$ cat src/rtl/scan_sel_gen_pkg.sv
// Shared types and constants for the scan select generator: FSM state type,
// address width, position count and the address step helpers.
package scan_sel_gen_pkg;

    localparam int AddrW  = 3;
    localparam int NumPos = 8;
    localparam int CntW   = 8;

    typedef enum logic [1:0] {
        IDLE   = 2'd0,
        ACTIVE = 2'd1,
        GAP    = 2'd2
    } scanState_e;

    function automatic logic [AddrW-1:0] stepAddr(input logic [AddrW-1:0] addr,
                                                  input logic             down);
        return down ? (addr - AddrW'(1)) : (addr + AddrW'(1));
    endfunction

    // True when the step from addr in the given direction crosses the sweep boundary.
    function automatic logic isWrapStep(input logic [AddrW-1:0] addr,
                                        input logic             down);
        return down ? (addr == '0) : (addr == AddrW'(NumPos - 1));
    endfunction

endpackage

$ cat src/rtl/scan_tick_cnt.sv
// Loadable down-counter that stops at zero; done is high while the count is zero.
// Used for both the dwell and the gap timing of the scan generator.
module scan_tick_cnt #(
    parameter int W = 8
) (
    input  logic         clk,
    input  logic         rst_n,
    input  logic         clear_i,
    input  logic         load_i,
    input  logic [W-1:0] loadVal_i,
    output logic         done_o
);

    logic [W-1:0] count_q;
    logic [W-1:0] count_d;

    // Clear wins over load so an abort never leaves a stale count behind.
    always_comb begin
        count_d = count_q;
        if (clear_i) begin
            count_d = '0;
        end else if (load_i) begin
            count_d = loadVal_i;
        end else if (count_q != '0) begin
            count_d = count_q - W'(1);
        end
    end

    always_ff @(posedge clk or negedge rst_n) begin
        if (!rst_n) begin
            count_q <= '0;
        end else begin
            count_q <= count_d;
        end
    end

    assign done_o = (count_q == '0);

endmodule

$ cat src/rtl/scan_sel_gen.sv
// Scan select generator: steps a 3-bit decoder address through 8 positions,
// holding the enable high for DWELL cycles and low for BLANK cycles per position.
module scan_sel_gen
    import scan_sel_gen_pkg::*;
#(
    parameter int DWELL = 4,
    parameter int BLANK = 1
) (
    input  logic             clk,
    input  logic             rst_n,
    input  logic             run,
    input  logic             dir,
    input  logic             single,
    output logic [AddrW-1:0] a,
    output logic             e,
    output logic             wrap,
    output logic             busy
);

    localparam logic [CntW-1:0]  DwellLoad = CntW'(DWELL - 1);
    localparam logic [CntW-1:0]  GapLoad   = (BLANK > 0) ? CntW'(BLANK - 1) : '0;
    localparam bit               HasGap    = (BLANK > 0);
    localparam logic [AddrW-1:0] LastPos   = AddrW'(NumPos - 1);

    scanState_e       state_q;
    scanState_e       state_d;
    logic [AddrW-1:0] a_q;
    logic [AddrW-1:0] a_d;
    logic [AddrW-1:0] pos_q;
    logic [AddrW-1:0] pos_d;
    logic             wrap_q;
    logic             wrap_d;
    logic             e_q;
    logic             e_d;
    logic             busy_q;
    logic             busy_d;
    logic             runArm_q;
    logic             runArm_d;
    logic             dwellLoad;
    logic             gapLoad;
    logic             cntClear;
    logic             dwellDone;
    logic             gapDone;
    logic             advance;

    scan_tick_cnt #(.W(CntW)) u_dwell_cnt (
        .clk       (clk),
        .rst_n     (rst_n),
        .clear_i   (cntClear),
        .load_i    (dwellLoad),
        .loadVal_i (DwellLoad),
        .done_o    (dwellDone)
    );

    scan_tick_cnt #(.W(CntW)) u_gap_cnt (
        .clk       (clk),
        .rst_n     (rst_n),
        .clear_i   (cntClear),
        .load_i    (gapLoad),
        .loadVal_i (GapLoad),
        .done_o    (gapDone)
    );

    always_ff @(posedge clk or negedge rst_n) begin
        if (!rst_n) begin
            state_q <= IDLE;
            e_q     <= 1'b0;
            busy_q  <= 1'b0;
        end else begin
            state_q <= state_d;
            e_q     <= e_d;
            busy_q  <= busy_d;
        end
    end

    // runArm only becomes set after run is seen low, so a run already high
    // at reset release or after a single sweep never starts a new sweep.
    always_comb begin
        state_d   = state_q;
        a_d       = a_q;
        pos_d     = pos_q;
        wrap_d    = 1'b0;
        runArm_d  = ~run;
        dwellLoad = 1'b0;
        gapLoad   = 1'b0;
        cntClear  = 1'b0;
        advance   = 1'b0;

        case (state_q)
            IDLE: begin
                if (run && runArm_q) begin
                    state_d   = ACTIVE;
                    a_d       = dir ? LastPos : '0;
                    pos_d     = '0;
                    dwellLoad = 1'b1;
                end
            end
            ACTIVE: begin
                if (!run) begin
                    state_d  = IDLE;
                    cntClear = 1'b1;
                end else if (dwellDone) begin
                    if (HasGap) begin
                        state_d = GAP;
                        gapLoad = 1'b1;
                    end else begin
                        advance = 1'b1;
                    end
                end
            end
            GAP: begin
                if (!run) begin
                    state_d  = IDLE;
                    cntClear = 1'b1;
                end else if (gapDone) begin
                    advance = 1'b1;
                end
            end
            default: begin
                state_d  = IDLE;
                cntClear = 1'b1;
            end
        endcase

        if (advance) begin
            if (single && (pos_q == LastPos)) begin
                state_d  = IDLE;
                wrap_d   = 1'b1;
                cntClear = 1'b1;
            end else begin
                state_d   = ACTIVE;
                a_d       = stepAddr(a_q, dir);
                wrap_d    = isWrapStep(a_q, dir);
                pos_d     = pos_q + AddrW'(1);
                dwellLoad = 1'b1;
            end
        end
    end

    always_comb begin
        e_d    = (state_d == ACTIVE);
        busy_d = (state_d != IDLE);
    end

    always_ff @(posedge clk or negedge rst_n) begin
        if (!rst_n) begin
            a_q      <= '0;
            pos_q    <= '0;
            wrap_q   <= 1'b0;
            runArm_q <= 1'b0;
        end else begin
            a_q      <= a_d;
            pos_q    <= pos_d;
            wrap_q   <= wrap_d;
            runArm_q <= runArm_d;
        end
    end

    assign a    = a_q;
    assign e    = e_q;
    assign wrap = wrap_q;
    assign busy = busy_q;

endmodule

$ cat config.mk
export PLATFORM = ihp-sg13g2
export DESIGN_NAME = scan_sel_gen
export DESIGN_NICKNAME = d
export VERILOG_FILES = /design/src/rtl/scan_sel_gen_pkg.sv /design/src/rtl/scan_tick_cnt.sv /design/src/rtl/scan_sel_gen.sv
export SDC_FILE = /design/constraint.sdc
export NUM_CORES = 1
export LEC_CHECK = 0
export BUFFER_PORTS_ARGS = -buffer_cell sg13g2_buf_2
export CORE_MARGIN = 22
export CORE_UTILIZATION = 55
export CTS_BUF_LIST = sg13g2_buf_8
export DETAILED_ROUTE_END_ITERATION = 16
export PLACE_DENSITY_LB_ADDON = 0.12
export SYNTH_ARGS = -nofsm -noshare
export SYNTH_HDL_FRONTEND = slang
export SYNTH_SLANG_ARGS = --single-unit
$ cat constraint.sdc
create_clock -name clk -period 1.1 [get_ports clk]
set_input_delay 0.22 -clock clk [delete_from_list [all_inputs] [get_ports clk]]
set_output_delay 0.22 -clock clk [all_outputs]
set_load 0.05 [all_outputs]
$ cat ihp-sg13g2_excerpts/config.mk
# Excerpt of ihp-sg13g2/config.mk
# The design's config.mk overrides what is set with ?=.
export DONT_USE_CELLS += \
sg13g2_lgcp_1 \
sg13g2_sighold \
sg13g2_slgcp_1 \
sg13g2_dfrbp_2
export MIN_ROUTING_LAYER    ?= Metal2
export MAX_ROUTING_LAYER    ?= Metal5
$ cat ihp-sg13g2_excerpts/tech.lef
# Excerpt of ihp-sg13g2/lef/sg13g2_tech.lef
LAYER Metal1
  TYPE ROUTING ;
  DIRECTION HORIZONTAL ;
  PITCH 0.42 ;
  WIDTH 0.16 ;
END Metal1
LAYER Metal2
  TYPE ROUTING ;
  DIRECTION VERTICAL ;
  PITCH 0.48 ;
  WIDTH 0.20 ;
END Metal2
LAYER Metal3
  TYPE ROUTING ;
  DIRECTION HORIZONTAL ;
  PITCH 0.42 ;
  WIDTH 0.20 ;
END Metal3
LAYER Metal4
  TYPE ROUTING ;
  DIRECTION VERTICAL ;
  PITCH 0.48 ;
  WIDTH 0.20 ;
END Metal4
LAYER Metal5
  TYPE ROUTING ;
  DIRECTION HORIZONTAL ;
  PITCH 0.42 ;
  WIDTH 0.20 ;
END Metal5
# Excerpt of ihp-sg13g2/lef/sg13g2_stdcell.lef
SITE CoreSite
  CLASS CORE ;
  SIZE 0.48 BY 3.78 ;
END CoreSite
$ cat ihp-sg13g2_excerpts/setRC.tcl
# Excerpt of ihp-sg13g2/setRC.tcl
# kohm/um and pF/um, for estimates until the routed wires are extracted.
set_layer_rc -layer Metal2 -resistance 2.53519E-03 -capacitance 1.69121E-04
set_layer_rc -layer Metal3 -resistance 1.54329E-03 -capacitance 1.82832E-04
set_layer_rc -layer Metal4 -resistance 6.31424E-04 -capacitance 1.66454E-04
set_layer_rc -layer Metal5 -resistance 6.84051E-04 -capacitance 8.57431E-05
set_wire_rc -signal -resistance 2.07259E-03 -capacitance 1.73072E-04
set_wire_rc -clock -resistance 2.48603E-03 -capacitance 1.44812E-04
$ cat ihp-sg13g2_excerpts/cells.lib
/* An excerpt, not the whole library; the values are those that the flow read. It holds, for a
   selection of cell families, the type with the most total area after synthesis (run 1). It also
   covers part of the worst setup path after layout (run 1). Some of that path's arcs have their
   delay table, in full. The other tables are samples, cut to their first index points. Everything
   else is left out. */
/* ihp-sg13g2/lib/sg13g2_stdcell_typ_1p20V_25C.lib */
library (sg13g2_stdcell_typ_1p20V_25C) {
  delay_model : table_lookup;
  capacitive_load_unit (1,pf);
  leakage_power_unit : "1pW";
  time_unit : "1ns";
  voltage_unit : "1V";
  nom_temperature : 25;
  nom_voltage : 1.2;
  operating_conditions (sg13g2_stdcell_typ_1p20V_25C) {
    process : 1;
    temperature : 25;
    voltage : 1.2;
  }
  lu_table_template (TIMING_DELAY_7x7ds1) {
    variable_1 : input_net_transition;
    variable_2 : total_output_net_capacitance;
  }
  power_lut_template (passive_POWER_7x1ds1) {
    variable_1 : input_transition_time;
  }
  cell (sg13g2_a21oi_1) {
    area : 9.072;
    cell_leakage_power : 114.477;
    pin (Y) {
      direction : "output";
      function : "!((A1*A2)+B1)";
      max_capacitance : 0.3;
    }
    pin (A1) {
      direction : "input";
      capacitance : 0.00301392;
    }
    pin (A2) {
      direction : "input";
      capacitance : 0.00304949;
    }
    pin (B1) {
      direction : "input";
      capacitance : 0.00287829;
    }
  }
  cell (sg13g2_buf_1) {
    area : 7.2576;
    pin (X) {
      direction : "output";
      function : "A";
      max_capacitance : 0.3;
      timing () {
        related_pin : "A";
        timing_sense : positive_unate;
        timing_type : combinational;
        cell_rise (TIMING_DELAY_7x7ds1) {
          index_1 ("0.0186, 0.0966, 0.174, 0.3294, 0.6408, 1.263, 2.5074");
          index_2 ("0.001, 0.0234, 0.039, 0.0648, 0.108, 0.18, 0.3");
          values ( \
            "0.0497009, 0.115315, 0.158891, 0.230819, 0.350969, 0.551218, 0.884669", \
            "0.0829743, 0.149228, 0.192875, 0.26469, 0.385024, 0.585176, 0.91895", \
            "0.103788, 0.170779, 0.214343, 0.286279, 0.406452, 0.606907, 0.940268", \
            "0.132908, 0.202704, 0.246186, 0.317797, 0.437829, 0.63809, 0.971759", \
            "0.172056, 0.249008, 0.292117, 0.363637, 0.483223, 0.683356, 1.01661", \
            "0.224761, 0.315172, 0.358203, 0.429152, 0.5489, 0.747993, 1.08054", \
            "0.295565, 0.406667, 0.45348, 0.525325, 0.64542, 0.845755, 1.1786" \
          );
        }
      }
    }
    pin (A) {
      direction : "input";
      capacitance : 0.00226339;
    }
  }
  cell (sg13g2_dfrbpq_1) {
    area : 48.9888;
    cell_leakage_power : 510.516;
    pin (Q) {
      direction : "output";
      function : "IQ";
      max_capacitance : 0.3;
    }
    pin (CLK) {
      direction : "input";
      capacitance : 0.00276968;
      internal_power () {
        rise_power (passive_POWER_7x1ds1) {
          index_1 ("0.0186, 0.0966, 0.174");
          values ( \
            "0.0110468, 0.0106605, 0.0106869" \
          );
        }
      }
    }
    pin (D) {
      direction : "input";
      capacitance : 0.00141962;
    }
    pin (RESET_B) {
      direction : "input";
      capacitance : 0.00508666;
    }
    ff (IQ,IQN) {
      clear : "RESET_B'";
      clocked_on : "CLK";
      next_state : "D";
    }
  }
  cell (sg13g2_nor2_1) {
    area : 7.2576;
    cell_leakage_power : 82.9235;
    pin (Y) {
      direction : "output";
      function : "!(A+B)";
      max_capacitance : 0.3;
    }
    pin (A) {
      direction : "input";
      capacitance : 0.00304068;
    }
    pin (B) {
      direction : "input";
      capacitance : 0.00291906;
    }
  }
  cell (sg13g2_or3_1) {
    area : 12.7008;
    pin (X) {
      direction : "output";
      function : "(A+B+C)";
      max_capacitance : 0.3;
      timing () {
        related_pin : "A";
        timing_sense : positive_unate;
        timing_type : combinational;
        cell_fall (TIMING_DELAY_7x7ds1) {
          index_1 ("0.0186, 0.0966, 0.174, 0.3294, 0.6408, 1.263, 2.5074");
          index_2 ("0.001, 0.0234, 0.039, 0.0648, 0.108, 0.18, 0.3");
          values ( \
            "0.132965, 0.207909, 0.245782, 0.305111, 0.401713, 0.561634, 0.828192", \
            "0.159973, 0.235072, 0.273302, 0.332383, 0.429097, 0.589222, 0.855583", \
            "0.178827, 0.255109, 0.293378, 0.352727, 0.449475, 0.60967, 0.876495", \
            "0.206622, 0.286128, 0.324857, 0.384753, 0.481679, 0.642128, 0.908467", \
            "0.24427, 0.330144, 0.37013, 0.430836, 0.528326, 0.689079, 0.955634", \
            "0.289258, 0.387902, 0.430569, 0.492616, 0.591322, 0.751431, 1.01868", \
            "0.342983, 0.462711, 0.511699, 0.57969, 0.682165, 0.843963, 1.11106" \
          );
        }
      }
    }
    pin (A) {
      direction : "input";
      capacitance : 0.00259423;
    }
    pin (B) {
      direction : "input";
      capacitance : 0.00252763;
    }
    pin (C) {
      direction : "input";
      capacitance : 0.00240308;
    }
  }
}
After elaboration in Yosys (flattened, before gate mapping)
Cells that the tools add are included.

Add/sub/neg operators: 5. Equal/unequal tests: 5. Muxes and demuxes: 40. Bitwise gates (word level): 1. Reductions and logical operators: 12.

Operator list (number): 8-bit 2-to-1 mux (6); 3-bit 2-to-1 mux (10); 1-bit 2-to-1 mux (17); 8-bit logical NOT (2); 8-bit nonzero test (2); 8-bit by 1-bit subtractor with 8-bit output (second input constant) (2); 2-bit 2-to-1 mux (5); 3-bit by 1-bit adder with 3-bit output (second input constant) (2); 3-bit equality test (second input constant) (2); 2-bit case mux with 3 select lines (1); 3-bit nonzero test (2); 2-bit by 1-bit equality test with 1-bit output (second input constant) (2); 3-bit logical NOT (1); 3-bit by 1-bit subtractor with 3-bit output (second input constant) (1); 2-bit equality test (second input constant) (1); 1-bit logical AND (2); 2-bit logical NOT (1); 1-bit case mux with 2 select lines (1); 2-bit nonzero test (1); 2-bit OR reduction (1); 1-bit NOT (1).

Register bits: 28. Input bits: 5. Output and inout port bits: 6. Logic and storage cells: 72.

Depth between registers and ports, before layout
Gate-level depths: netlist (run 1).

Word-level depth: 7. Gate-level depth with buffers: 5. Depth with buffers taken out: 4.

Cells and area by module
From an unflattened synthesis (run 1), not the netlist that was laid out.

Cell total of the unflattened synthesis: 182. Area total of the unflattened synthesis: 2741.4 um2.

By module, submodules not included: scan_tick_cnt (times used 2, cells each 54, area an instance 801.9 um2, seq. area each 391.9 um2); scan_sel_gen (times used 1, cells each 74, area an instance 1137.6 um2, seq. area each 538.9 um2).

Worst setup path after synthesis (run 1)
Ideal clock, no wire load.

Path kind: register -> register. Start point: reg e (netlist name). End point: reg a_q[1] (netlist: a[1]). Library setup time: 138 ps. Arrival time: 951 ps. Required time: 962 ps. Setup slack: 11 ps. Stages on the path, launching flop included: 5. Path buffers: 0. Clock period less this slack: 1089 ps. Cell sequence: dfrbpq_1 -> nand3b_1 -> nor4_2 -> nor2_2 -> a221oi_1.

RTL lines: to (signal assigned) (RTL line scan_sel_gen.sv:147) `a_q <= '0;`; to (signal assigned) (RTL line scan_sel_gen.sv:152) `a_q <= a_d;`; to (decl) (RTL line scan_sel_gen.sv:27) `logic [AddrW-1:0] a_q;`.

Worst setup path in the final report (run 1)
Start point: reg u_gap_cnt.count_q[0]. End point: reg a_q[2] (netlist: a[2]).

Cells in the longest elaborated chain, start to end: 5.

Ends and longest elaborated chain: from (decl) (RTL line scan_tick_cnt.sv:14) `logic [W-1:0] count_q;`; from (signal assigned) (RTL line scan_tick_cnt.sv:33) `count_q <= count_d;`; 8-bit logical NOT (RTL line scan_tick_cnt.sv:37) `assign done_o = (count_q == '0);`; 1-bit 2-to-1 mux (RTL line scan_sel_gen.sv:115) `end else if (gapDone) begin`; 1-bit 2-to-1 mux (RTL line scan_sel_gen.sv:112) `if (!run) begin`; 1-bit 2-to-1 mux (RTL line scan_sel_gen.sv:89) `case (state_q)`; 3-bit 2-to-1 mux (RTL line scan_sel_gen.sv:125) `if (advance) begin`; via a_d[2] (RTL line scan_sel_gen.sv:28) `logic [AddrW-1:0] a_d;`.

The timed path passes the listed nets, and every way through them passes these cells. A chain may end at the register's enable or synchronous reset.

The excerpt's cells in the synthesized netlist (run 1)
Instances and area: dfrbpq_1 (number 27, area of all instances 1322.7 um2); a21oi_1 (number 22, area of all instances 199.6 um2); nor2_1 (number 13, area of all instances 94.3 um2); or3_1 (number 3, area of all instances 38.1 um2); buf_1 (number 1, area of all instances 7.3 um2); types not in the excerpt (26) (number 93, area of all instances 987.0 um2); total (number 159, area of all instances 2649.0 um2).

Slew, load and delay along the final worst setup path (run 1)
Loads are pin plus wire capacitance. Wire resistance can move a delay away from a plain table lookup.

Path kind: register -> register. Launch clock arrival: 0.1433 ns.

Arcs: dfrbpq_2 (timing arc CLK to Q, edges rise to fall, wire delay to the input 0.0000 ns, slew at the input 0.0293 ns, load 0.0144 pF, arc delay 0.1901 ns); or4_1 (timing arc A to X, edges fall to fall, wire delay to the input 0.0001 ns, slew at the input 0.0350 ns, load 0.0135 pF, arc delay 0.2404 ns); buf_4 (timing arc A to X, edges fall to fall, wire delay to the input 0.0001 ns, slew at the input 0.0753 ns, load 0.0208 pF, arc delay 0.1034 ns); nor4_2 (timing arc B to Y, edges fall to rise, wire delay to the input 0.0003 ns, slew at the input 0.0315 ns, load 0.0098 pF, arc delay 0.1637 ns); buf_1 (timing arc A to X, edges rise to rise, wire delay to the input 0.0000 ns, slew at the input 0.1476 ns, load 0.0086 pF, arc delay 0.1192 ns); nor3_1 (timing arc C to Y, edges rise to fall, wire delay to the input 0.0001 ns, slew at the input 0.0472 ns, load 0.0034 pF, arc delay 0.0386 ns); or3_1 (timing arc A to X, edges fall to fall, wire delay to the input 0.0000 ns, slew at the input 0.0566 ns, load 0.0030 pF, arc delay 0.1530 ns).

Arrival time: 1.1524 ns. Required time: 1.1306 ns. Setup slack: -0.0218 ns.

==> flow_summary.toml, run 1 <==
[status]
status = "finished, violations left"
violations = "negative setup slack"

[timing]
clock_skew_ns = 0.00369
fin_crit_sh_pct = 102
relSlewSlack_pct = 90.6
hold_viol_final = 0
timing.final.ws_setup_ns = -0.0218
fmax_ghz = 0.891
setup_viol = 5
finalCriticalPeriod_ns = 1.12
drv_slew = 0
max_slew.worst_pin.slew_ns = 0.235
rsz0062_at_grt = "yes"
drv_fanout = 0

[yosys]
synthTopCellsByCount = "dfrbpq_1 (27), a21oi_1 (22), nor2_1 (13)"
yosysUniqueCellTypes = 31
synth_nets = 164
yosysMostFrequentCell = "dfrbpq_1"
synth_ff_type = "dfrbpq_1"
netlist.area_leader.share_pct = 49.9
yosys_warnings = 1
synth_largest_area_cell = "dfrbpq_1"
synth_area_leaders = "dfrbpq_1 (50%), a21oi_1 (7.5%), nor2_1 (3.6%), nand2b_1 (3.4%), o21ai_1 (3.1%)"
syn_avg_cell_area_sq_um = 16.7
ys_ff_latch = 27
netlist_instances = 159
ys_seq_area_share_pct = 49.9
synth_area_sq_mm = 0.00265

[floorplanning]
dieHeight_um = 113
core_sq_mm = 0.00470
num_rows = 18
initial_core_util_pct = 56.3
io_pins = 11
dieWidth_um = 113
tap_cells = 0
die-area_sq_mm = 0.0129

[power_and_ir_drop]
ir_worst_vdd_mv = 9.24
power.density_mw_per_mm2 = 1030
p_leak_uw = 0.115

[drt]
routed_wl_um = 4460
post_drt_wl_per_cell_um = 21.7
routed_via_density = 6.52
first_pass_iters = 4
wl_metal3_um = 2000
ant_nets = 0
route.metal4.wl_um = 110
drt_iter0_markers = 61
drc = 0
vias = 1344
wl_metal2_um = 2350

[hold_path]
holdPathStages = 2
hold_path_class = "reg -> reg"

[global_route]
grt_pass1_wl_um = 7210
grt_start_max_net_pins = 9
grt_pass1_vias = 1297
grt_usage_pct = 5.07
grt.overflow.total = 0
antenna_found_initial = 0

[clock_network]
htree_levels = 2
clock-sinks = 27
clk_latency_ns = 0.15
cts_tree = "built"
clockBufferDepth = 2
clkSlewWorstSetupHoldPaths_ns = 0.03
root_buffer = "buf_8"
cts_buffers = 5

[worst_setup_path]
cp_data_required_time_ns = 1.13
arrival_ns = 1.15
path_max_fanout = 3
critPathKind = "reg -> reg"
worstRegToRegCells = 6
critPathLaunchType = "flop"
endpoint_kind = "flop"

[placement]
io_buffers = 10
globalplace.congestion = 0.495
dpl_cell_area_sq_mm = 0.00292
dp_hpwl_um = 3330
pre_cts_slack_ns = -0.0380

[finish]
design_area_sq_mm = 0.00315
nNetsFinal = 212
diodes = 0
utilization_pct = 67.0
drive_gt1_share_pct = 18.9
syn2layout_area_growth_pct = 18.9
fillCellCount = 237

[flow_run]
cap_violations = 0
cells by family (layout without fill, tap and decap cells):
kind of cell,after synthesis,after routing,synth area share [%]
simple gates,82,82,31.3
compound gates,37,37,13.7
flops,27,27,49.9
buf+inv,9,56,2.40
mux,3,3,2.12
xor+xnor,1,1,0.548
timing repair:
item | CTS | global route
pin swaps | 2 | 7
gates resized for setup | 0 | 11
setup buffers | 1 | 5
hold buffers | 0 | 0
endpoints found under the setup margin | 6 | 20
stage by stage:
step	TNS [ns]	cells	total power, uW	hold WS (ns)
global placement	-0.0530	194	2560	0.287
detailed placement	-0.118	194	2600	0.287
floorplan	0	159	2320	0.273
CTS	0	201	3190	0.297
finish	-0.0614	206	3240	0.290
global route	-0.407	206	3380	0.303
registers in the layout, indices dropped and copies added, names as in the netlist:
signal               cells
runArm_q                 1
e                        1
state_q                  1
u_gap_cnt.count_q        8
busy                     1
wrap                     1
pos_q                    3
u_dwell_cnt.count_q      8
a                        3
where the power goes:
| group | internal (uW) | switching, uW |
|---|---|---|
| logic | 423 | 573 |
| registers | 1560 | 110 |
| clock network | 338 | 230 |
| total | 2320 | 913 |
worst max-delay path, stage by stage, from the launching register on:
cell	delay (ns)
dfrbpq_2	0.19
or4_1	0.24
buf_4	0.10
nor4_2	0.16
buf_1	0.12
nor3_1	0.04
or3_1	0.15
layer usage:
metal | up-vias | GRT usage, % | share of wire [%]
Metal1 | 700 | - | -
Metal2 | 610 | 12.5 | 53
Metal3 | 34 | 8.30 | 45
Metal4 | 0 | 0.0384 | 2.5
Metal5 | - | 0 | 0
cells in the final DEF, fill, tap and decap left out, types with 4 or more instances in the layout:
cell type / instances
dfrbpq_1: 21
nand2_1: 11
nand3b_1: 5
a221oi_1: 4
buf_8: 6
a21oi_1: 22
o21ai_1: 9
or4_1: 4
nand3_1: 6
buf_1: 28
buf_2: 14
nand2b_1: 10
nor3_1: 6
nor2b_1: 6
nor4_2: 4
nor2_1: 13
dfrbpq_2: 6
inv_1: 7
layout make-up:
type	count	area (sq um)	area share, %
flip-flops and latches	27	1330	42.3
multi-input cells	123	1290	41.0
repair buffers	44	368	11.7
clock buffers	5	118	3.74
inverters	6	32.7	1.04
clock inverters	1	5.44	0.173
final timing paths:
check	from	to	slack, ns
max in group asynchronous	rst_n	busy$_DFF_PN0_	0.47
min	u_dwell_cnt.count_q[7]$_DFFE_PN0P_	u_dwell_cnt.count_q[7]$_DFFE_PN0P_	0.29
min in group asynchronous	rst_n	a[1]$_DFF_PN0_	0.32
max reg2reg	u_gap_cnt.count_q[0]$_DFFE_PN0P_	a[2]$_DFF_PN0_	-0.02
max	u_gap_cnt.count_q[0]$_DFFE_PN0P_	a[2]$_DFF_PN0_	-0.02
min reg2reg	u_dwell_cnt.count_q[7]$_DFFE_PN0P_	u_dwell_cnt.count_q[7]$_DFFE_PN0P_	0.29
No activity file was read; power rests on OpenSTA's default activity.
==> run 2: changes to the inputs <==
--- a/config.mk
+++ b/config.mk
@@ -11,6 +11,8 @@
 export CTS_BUF_LIST = sg13g2_buf_8
 export DETAILED_ROUTE_END_ITERATION = 16
 export PLACE_DENSITY_LB_ADDON = 0.12
+export RECOVER_POWER = 100
+export SLEW_MARGIN = 5
 export SYNTH_ARGS = -nofsm -noshare
 export SYNTH_HDL_FRONTEND = slang
 export SYNTH_SLANG_ARGS = --single-unit
==> flow_summary.toml, run 2 (synthesized netlist as in run 1, its figures left out) <==
[status]
status = "finished, violations left"
violations = "negative setup slack"

[clock_network]
clockBufferDepth = 2
cts_buffers = 5
clkSlewWorstSetupHoldPaths_ns = 0.03
root_buffer = "buf_8"
clk_latency_ns = 0.15
clock-sinks = 27
cts_tree = "built"
htree_levels = 2

[finish]
diodes = 0
fillCellCount = 240
final_cell_mix = "buf_1 (35), a21oi_1 (22), dfrbpq_1 (21)"
syn2layout_area_growth_pct = 18.4
top_regs = "u_dwell_cnt.count_q x8, u_gap_cnt.count_q x8"
drive_gt1_share_pct = 15.5
mostFrequentLayoutCell = "buf_1"
utilization_pct = 66.7
nNetsFinal = 212

[drt]
wl_metal2_um = 2320
vias = 1356
post_drt_wl_per_cell_um = 21.6
drc = 0
routed_wl_um = 4450
first_pass_iters = 4
ant_nets = 0
drt_iter0_markers = 62
wl_metal3_um = 2010
dr.max_layer_used = "Metal4"
routed_via_density = 6.58
route.metal4.wl_um = 120

[floorplanning]
num_rows = 18
dieHeight_um = 113
dieWidth_um = 113
initial_core_util_pct = 56.3
tap_cells = 0
die-area_sq_mm = 0.0129
core_sq_mm = 0.00470
io_pins = 11

[power_and_ir_drop]
power.density_mw_per_mm2 = 1020
ir_worst_vdd_mv = 9.22
p_leak_uw = 0.114

[timing]
hold_viol_final = 0
max_slew.worst_pin.slew_ns = 0.237
tns_ns = -0.0626
timing.final.ws_setup_ns = -0.0222
clock_skew_ns = 0.00361
relSlewSlack_pct = 90.6
fin_crit_sh_pct = 102
fmax_ghz = 0.891
finalCriticalPeriod_ns = 1.12
drv_fanout = 0
drv_slew = 0
rsz0062_at_grt = "yes"
setup_viol = 5

[flow_run]
cap_violations = 0

[worst_setup_path]
cp_data_required_time_ns = 1.13
endpoint_kind = "flop"
worstPathCellList = "or4_1, buf_4, nor4_2, buf_1, buf_1, a22oi_1, nand2_1"
path_common_cell = "buf_1"
cp_slowest_cell = "or4_1"
arrival_ns = 1.15
path_max_fanout = 3
critPathLaunchType = "flop"
max_stage_delay_ns = 0.24
critPathKind = "reg -> reg"

[placement]
io_buffers = 10
dp_hpwl_um = 3330
globalplace.congestion = 0.495

[global_route]
grt_pass1_vias = 1297
grt.overflow.total = 0
grt_pass1_wl_um = 7210
grt_usage_pct = 5.07
grt_start_max_net_pins = 9
antenna_found_initial = 0

[hold_path]
hold_path_class = "reg -> reg"
==> run 2: through the flow <==
stage	cells	power [uW]	setup WS [ns]	instance area (sq um)	hold slack [ns]
6_report	206	3210	-0.0222	3140	0.290
4_1_cts	201	3190	0.00475	3060	0.297
3_5_place_dp	194	2600	-0.0380	2920	0.287
5_1_grt	206	3370	-0.0720	3140	0.303
2_1_floorplan	159	2320	0.0113	2650	0.273
3_3_place_gp	194	2560	-0.0261	2920	0.287
==> run 2: repair_timing <==
action / 4_1_cts / 5_1_grt
hold buffers: 0 / 0
pin swaps: 2 / 7
setup buffers: 1 / 5
gates resized for setup: 0 / 11
setup endpoints to repair: 6 / 20
==> run 2: final timing paths <==
path	slack (ns)	endpoint	depth (start not counted)	startpoint
max in group asynchronous	0.39	busy$_DFF_PN0_	2	rst_n
max	-0.02	a[0]$_DFF_PN0_	7	u_gap_cnt.count_q[0]$_DFFE_PN0P_
min in group asynchronous	0.40	a[1]$_DFF_PN0_	1	rst_n
max reg2reg	-0.02	a[0]$_DFF_PN0_	7	u_gap_cnt.count_q[0]$_DFFE_PN0P_
min	0.29	u_dwell_cnt.count_q[7]$_DFFE_PN0P_	2	u_dwell_cnt.count_q[7]$_DFFE_PN0P_
min reg2reg	0.29	u_dwell_cnt.count_q[7]$_DFFE_PN0P_	2	u_dwell_cnt.count_q[7]$_DFFE_PN0P_
==> run 2: area by class of cell <==
class | instances | area [sq um] | area share, %
sequential | 27 | 1330 | 42.5
multi-input combinational | 123 | 1290 | 41.2
timing repair buffer | 44 | 356 | 11.3
clock buffer | 5 | 118 | 3.76
inverter | 6 | 32.7 | 1.04
clock inverter | 1 | 5.44 | 0.174
==> run 2: report_power, final <==
part	switching (uW)	internal (uW)	total (uW)
clock network	229	338	568
registers	109	1560	1670
logic	572	405	977
==> run 2: per-layer routing <==
metal | vias to the layer above | track usage [%]
Metal1 | 700 | -
Metal2 | 612 | 12.5
Metal3 | 44 | 8.30
Metal4 | 0 | 0.0384
Metal5 | - | 0
==> run 2: worst max-delay path: cells and delay by family (launching register included) <==
kind / cells / cell delay, ns
AO/OA/AOI/OAI: 1 / 0.06
buffers and inverters: 3 / 0.31
flip-flops: 1 / 0.19
AND/OR/NAND/NOR: 3 / 0.44
==> run 3: changes to the inputs <==
--- a/config.mk
+++ b/config.mk
@@ -6,6 +6,7 @@
 export NUM_CORES = 1
 export LEC_CHECK = 0
 export BUFFER_PORTS_ARGS = -buffer_cell sg13g2_buf_2
+export CORE_ASPECT_RATIO = 1.1
 export CORE_MARGIN = 22
 export CORE_UTILIZATION = 55
 export CTS_BUF_LIST = sg13g2_buf_8
==> flow_summary.toml, run 3 (synthesized netlist as in run 1, its figures left out) <==
[finish]
utilization_pct = 65.9
diodes = 0
syn2layout_area_growth_pct = 17.5
fin_cells = 206
drive_gt1_share_pct = 14.6
nNetsFinal = 212
top_regs = "u_dwell_cnt.count_q x8, u_gap_cnt.count_q x8"
mostFrequentLayoutCell = "buf_1"
final_cell_mix = "buf_1 (35), dfrbpq_1 (23), a21oi_1 (22)"

[drt]
route.metal4.wl_um = 74
wl_metal2_um = 2390
post_drt_wl_per_cell_um = 21.0
routed_via_density = 6.27
drc = 0
drt_iter0_markers = 57
vias = 1292
first_pass_iters = 4
routed_wl_um = 4320
ant_nets = 0
wl_metal3_um = 1850

[floorplanning]
core_sq_mm = 0.00472
dieWidth_um = 110
io_pins = 11
tap_cells = 0
initial_core_util_pct = 56.1
die-area_sq_mm = 0.0129
dieHeight_um = 117
num_rows = 19

[timing]
relSlewSlack_pct = 90.9
hold_ws_ns = 0.299
setup_viol = 0
drv_slew = 0
rsz0062_at_grt = "yes"
fin_crit_sh_pct = 97.4
max_slew.worst_pin.slew_ns = 0.229
finalCriticalPeriod_ns = 1.07
drv_fanout = 0
clock_skew_ns = 0.00206
fmax_ghz = 0.933
hold_viol_final = 0
tns_ns = 0

[power_and_ir_drop]
internal_power_uw = 2280
switching_share_pct = 28.1
p_leak_uw = 0.119
p_comb_share_pct = 29.6
power.switching_uw = 892
power_frac_seq_pct = 52.7
power.density_mw_per_mm2 = 1020
p_clk_share_pct = 17.7
ir_worst_vdd_mv = 11.2

[clock_network]
root_buffer = "buf_8"
postCtsHoldBufs = 0
clk_latency_ns = 0.14
cts_tree = "built"
htree_levels = 2
cts_buffers = 5
clkSlewWorstSetupHoldPaths_ns = 0.03
clockBufferDepth = 2
clock-sinks = 27

[placement]
io_buffers = 10
place_inst = 198
globalplace.congestion = 0.494
dp_hpwl_um = 3360

[hold_path]
hold_path_class = "reg -> reg"
min_from = "u_dwell_cnt.count_q[7]$_DFFE_PN0P_"

[worst_setup_path]
path_max_fanout = 4
crit_start = "u_gap_cnt.count_q[4]$_DFFE_PN0P_"
r2r_start = "u_gap_cnt.count_q[4]$_DFFE_PN0P_"
critPathLaunchType = "flop"
arrival_ns = 1.10
endpoint_kind = "flop"
critPathKind = "reg -> reg"
cp_data_required_time_ns = 1.13

[flow_run]
cap_violations = 0

[global_route]
grt_start_max_net_pins = 9
grt_pass1_wl_um = 7230
grt_pass1_vias = 1265
grt_usage_pct = 4.90
antenna_found_initial = 0
grt.overflow.total = 0

[status]
status = "finished, final reports clean"
run 3: changes by cell type in the layout (fill, tap and decap cells not counted):
| cell | change |
|---|---|
| buf_2 | +2 |
| dfrbpq_1 | +2 |
| buf_8 | -1 |
| buf_4 | -1 |
| dfrbpq_2 | -2 |
run 3: worst paths after layout:
| kind | end | slack [ns] | cells past startpoint |
|---|---|---|---|
| worst max register to register | a[0]$_DFF_PN0_ | 0.03 | 6 |
| max in group asynchronous | u_dwell_cnt.count_q[5]$_DFFE_PN0P_ | 0.44 | 2 |
| worst min-delay path | u_dwell_cnt.count_q[7]$_DFFE_PN0P_ | 0.30 | 2 |
| min in group asynchronous | a[2]$_DFF_PN0_ | 0.40 | 1 |
| worst min register to register | u_dwell_cnt.count_q[7]$_DFFE_PN0P_ | 0.30 | 2 |
| worst max-delay path | a[0]$_DFF_PN0_ | 0.03 | 6 |
run 3: layout make-up:
class,instances,area [sq um]
Clock buffer,5,118
Clock inverter,1,5.44
Fill cell,223,1610
Sequential cell,27,1330
Multi-Input combinational cell,123,1290
Timing Repair Buffer,44,336
Inverter,6,32.7
run 3: routing by layer:
metal,part of all wire [%],vias up,GRT usage (%)
Metal1,-,699,-
Metal2,55,576,12.6
Metal3,43,17,7.65
Metal4,1.7,0,0
Metal5,0,-,0
run 3: worst max-delay path: stages (launching register included):
cell	delay, ns
dfrbpq_2	0.19
or4_1	0.28
nor4_2	0.18
buf_2	0.12
buf_1	0.08
a22oi_1	0.07
nand2_1	0.04
run 3: power groups by stage:
| stage | clock network (uW) | registers, uW | logic (uW) |
|---|---|---|---|
| 2_1_floorplan | 0 | 1800 | 515 |
| 3_3_place_gp | 0 | 1670 | 906 |
| 3_5_place_dp | 0 | 1670 | 937 |
| 4_1_cts | 575 | 1660 | 943 |
| 5_1_grt | 610 | 1690 | 1040 |
| 6_report | 560 | 1670 | 939 |
run 3: per-stage QoR:
| stage | worst slack, ns | area, sq um | power [uW] |
|---|---|---|---|
| global placement | 0.00818 | 2950 | 2570 |
| global route | -0.00333 | 3110 | 3330 |
| floorplan | 0.0113 | 2650 | 2320 |
| CTS | 0.0000575 | 3070 | 3180 |
| finish | 0.0282 | 3110 | 3170 |
| detailed placement | -0.0197 | 2950 | 2610 |
run 3: timing repair:
| item | 4_1_cts | 5_1_grt |
|---|---|---|
| setup buffers | 0 | 2 |
| resized for setup | 0 | 7 |
| setup endpoints to repair | 5 | 21 |
| pin swaps | 1 | 6 |
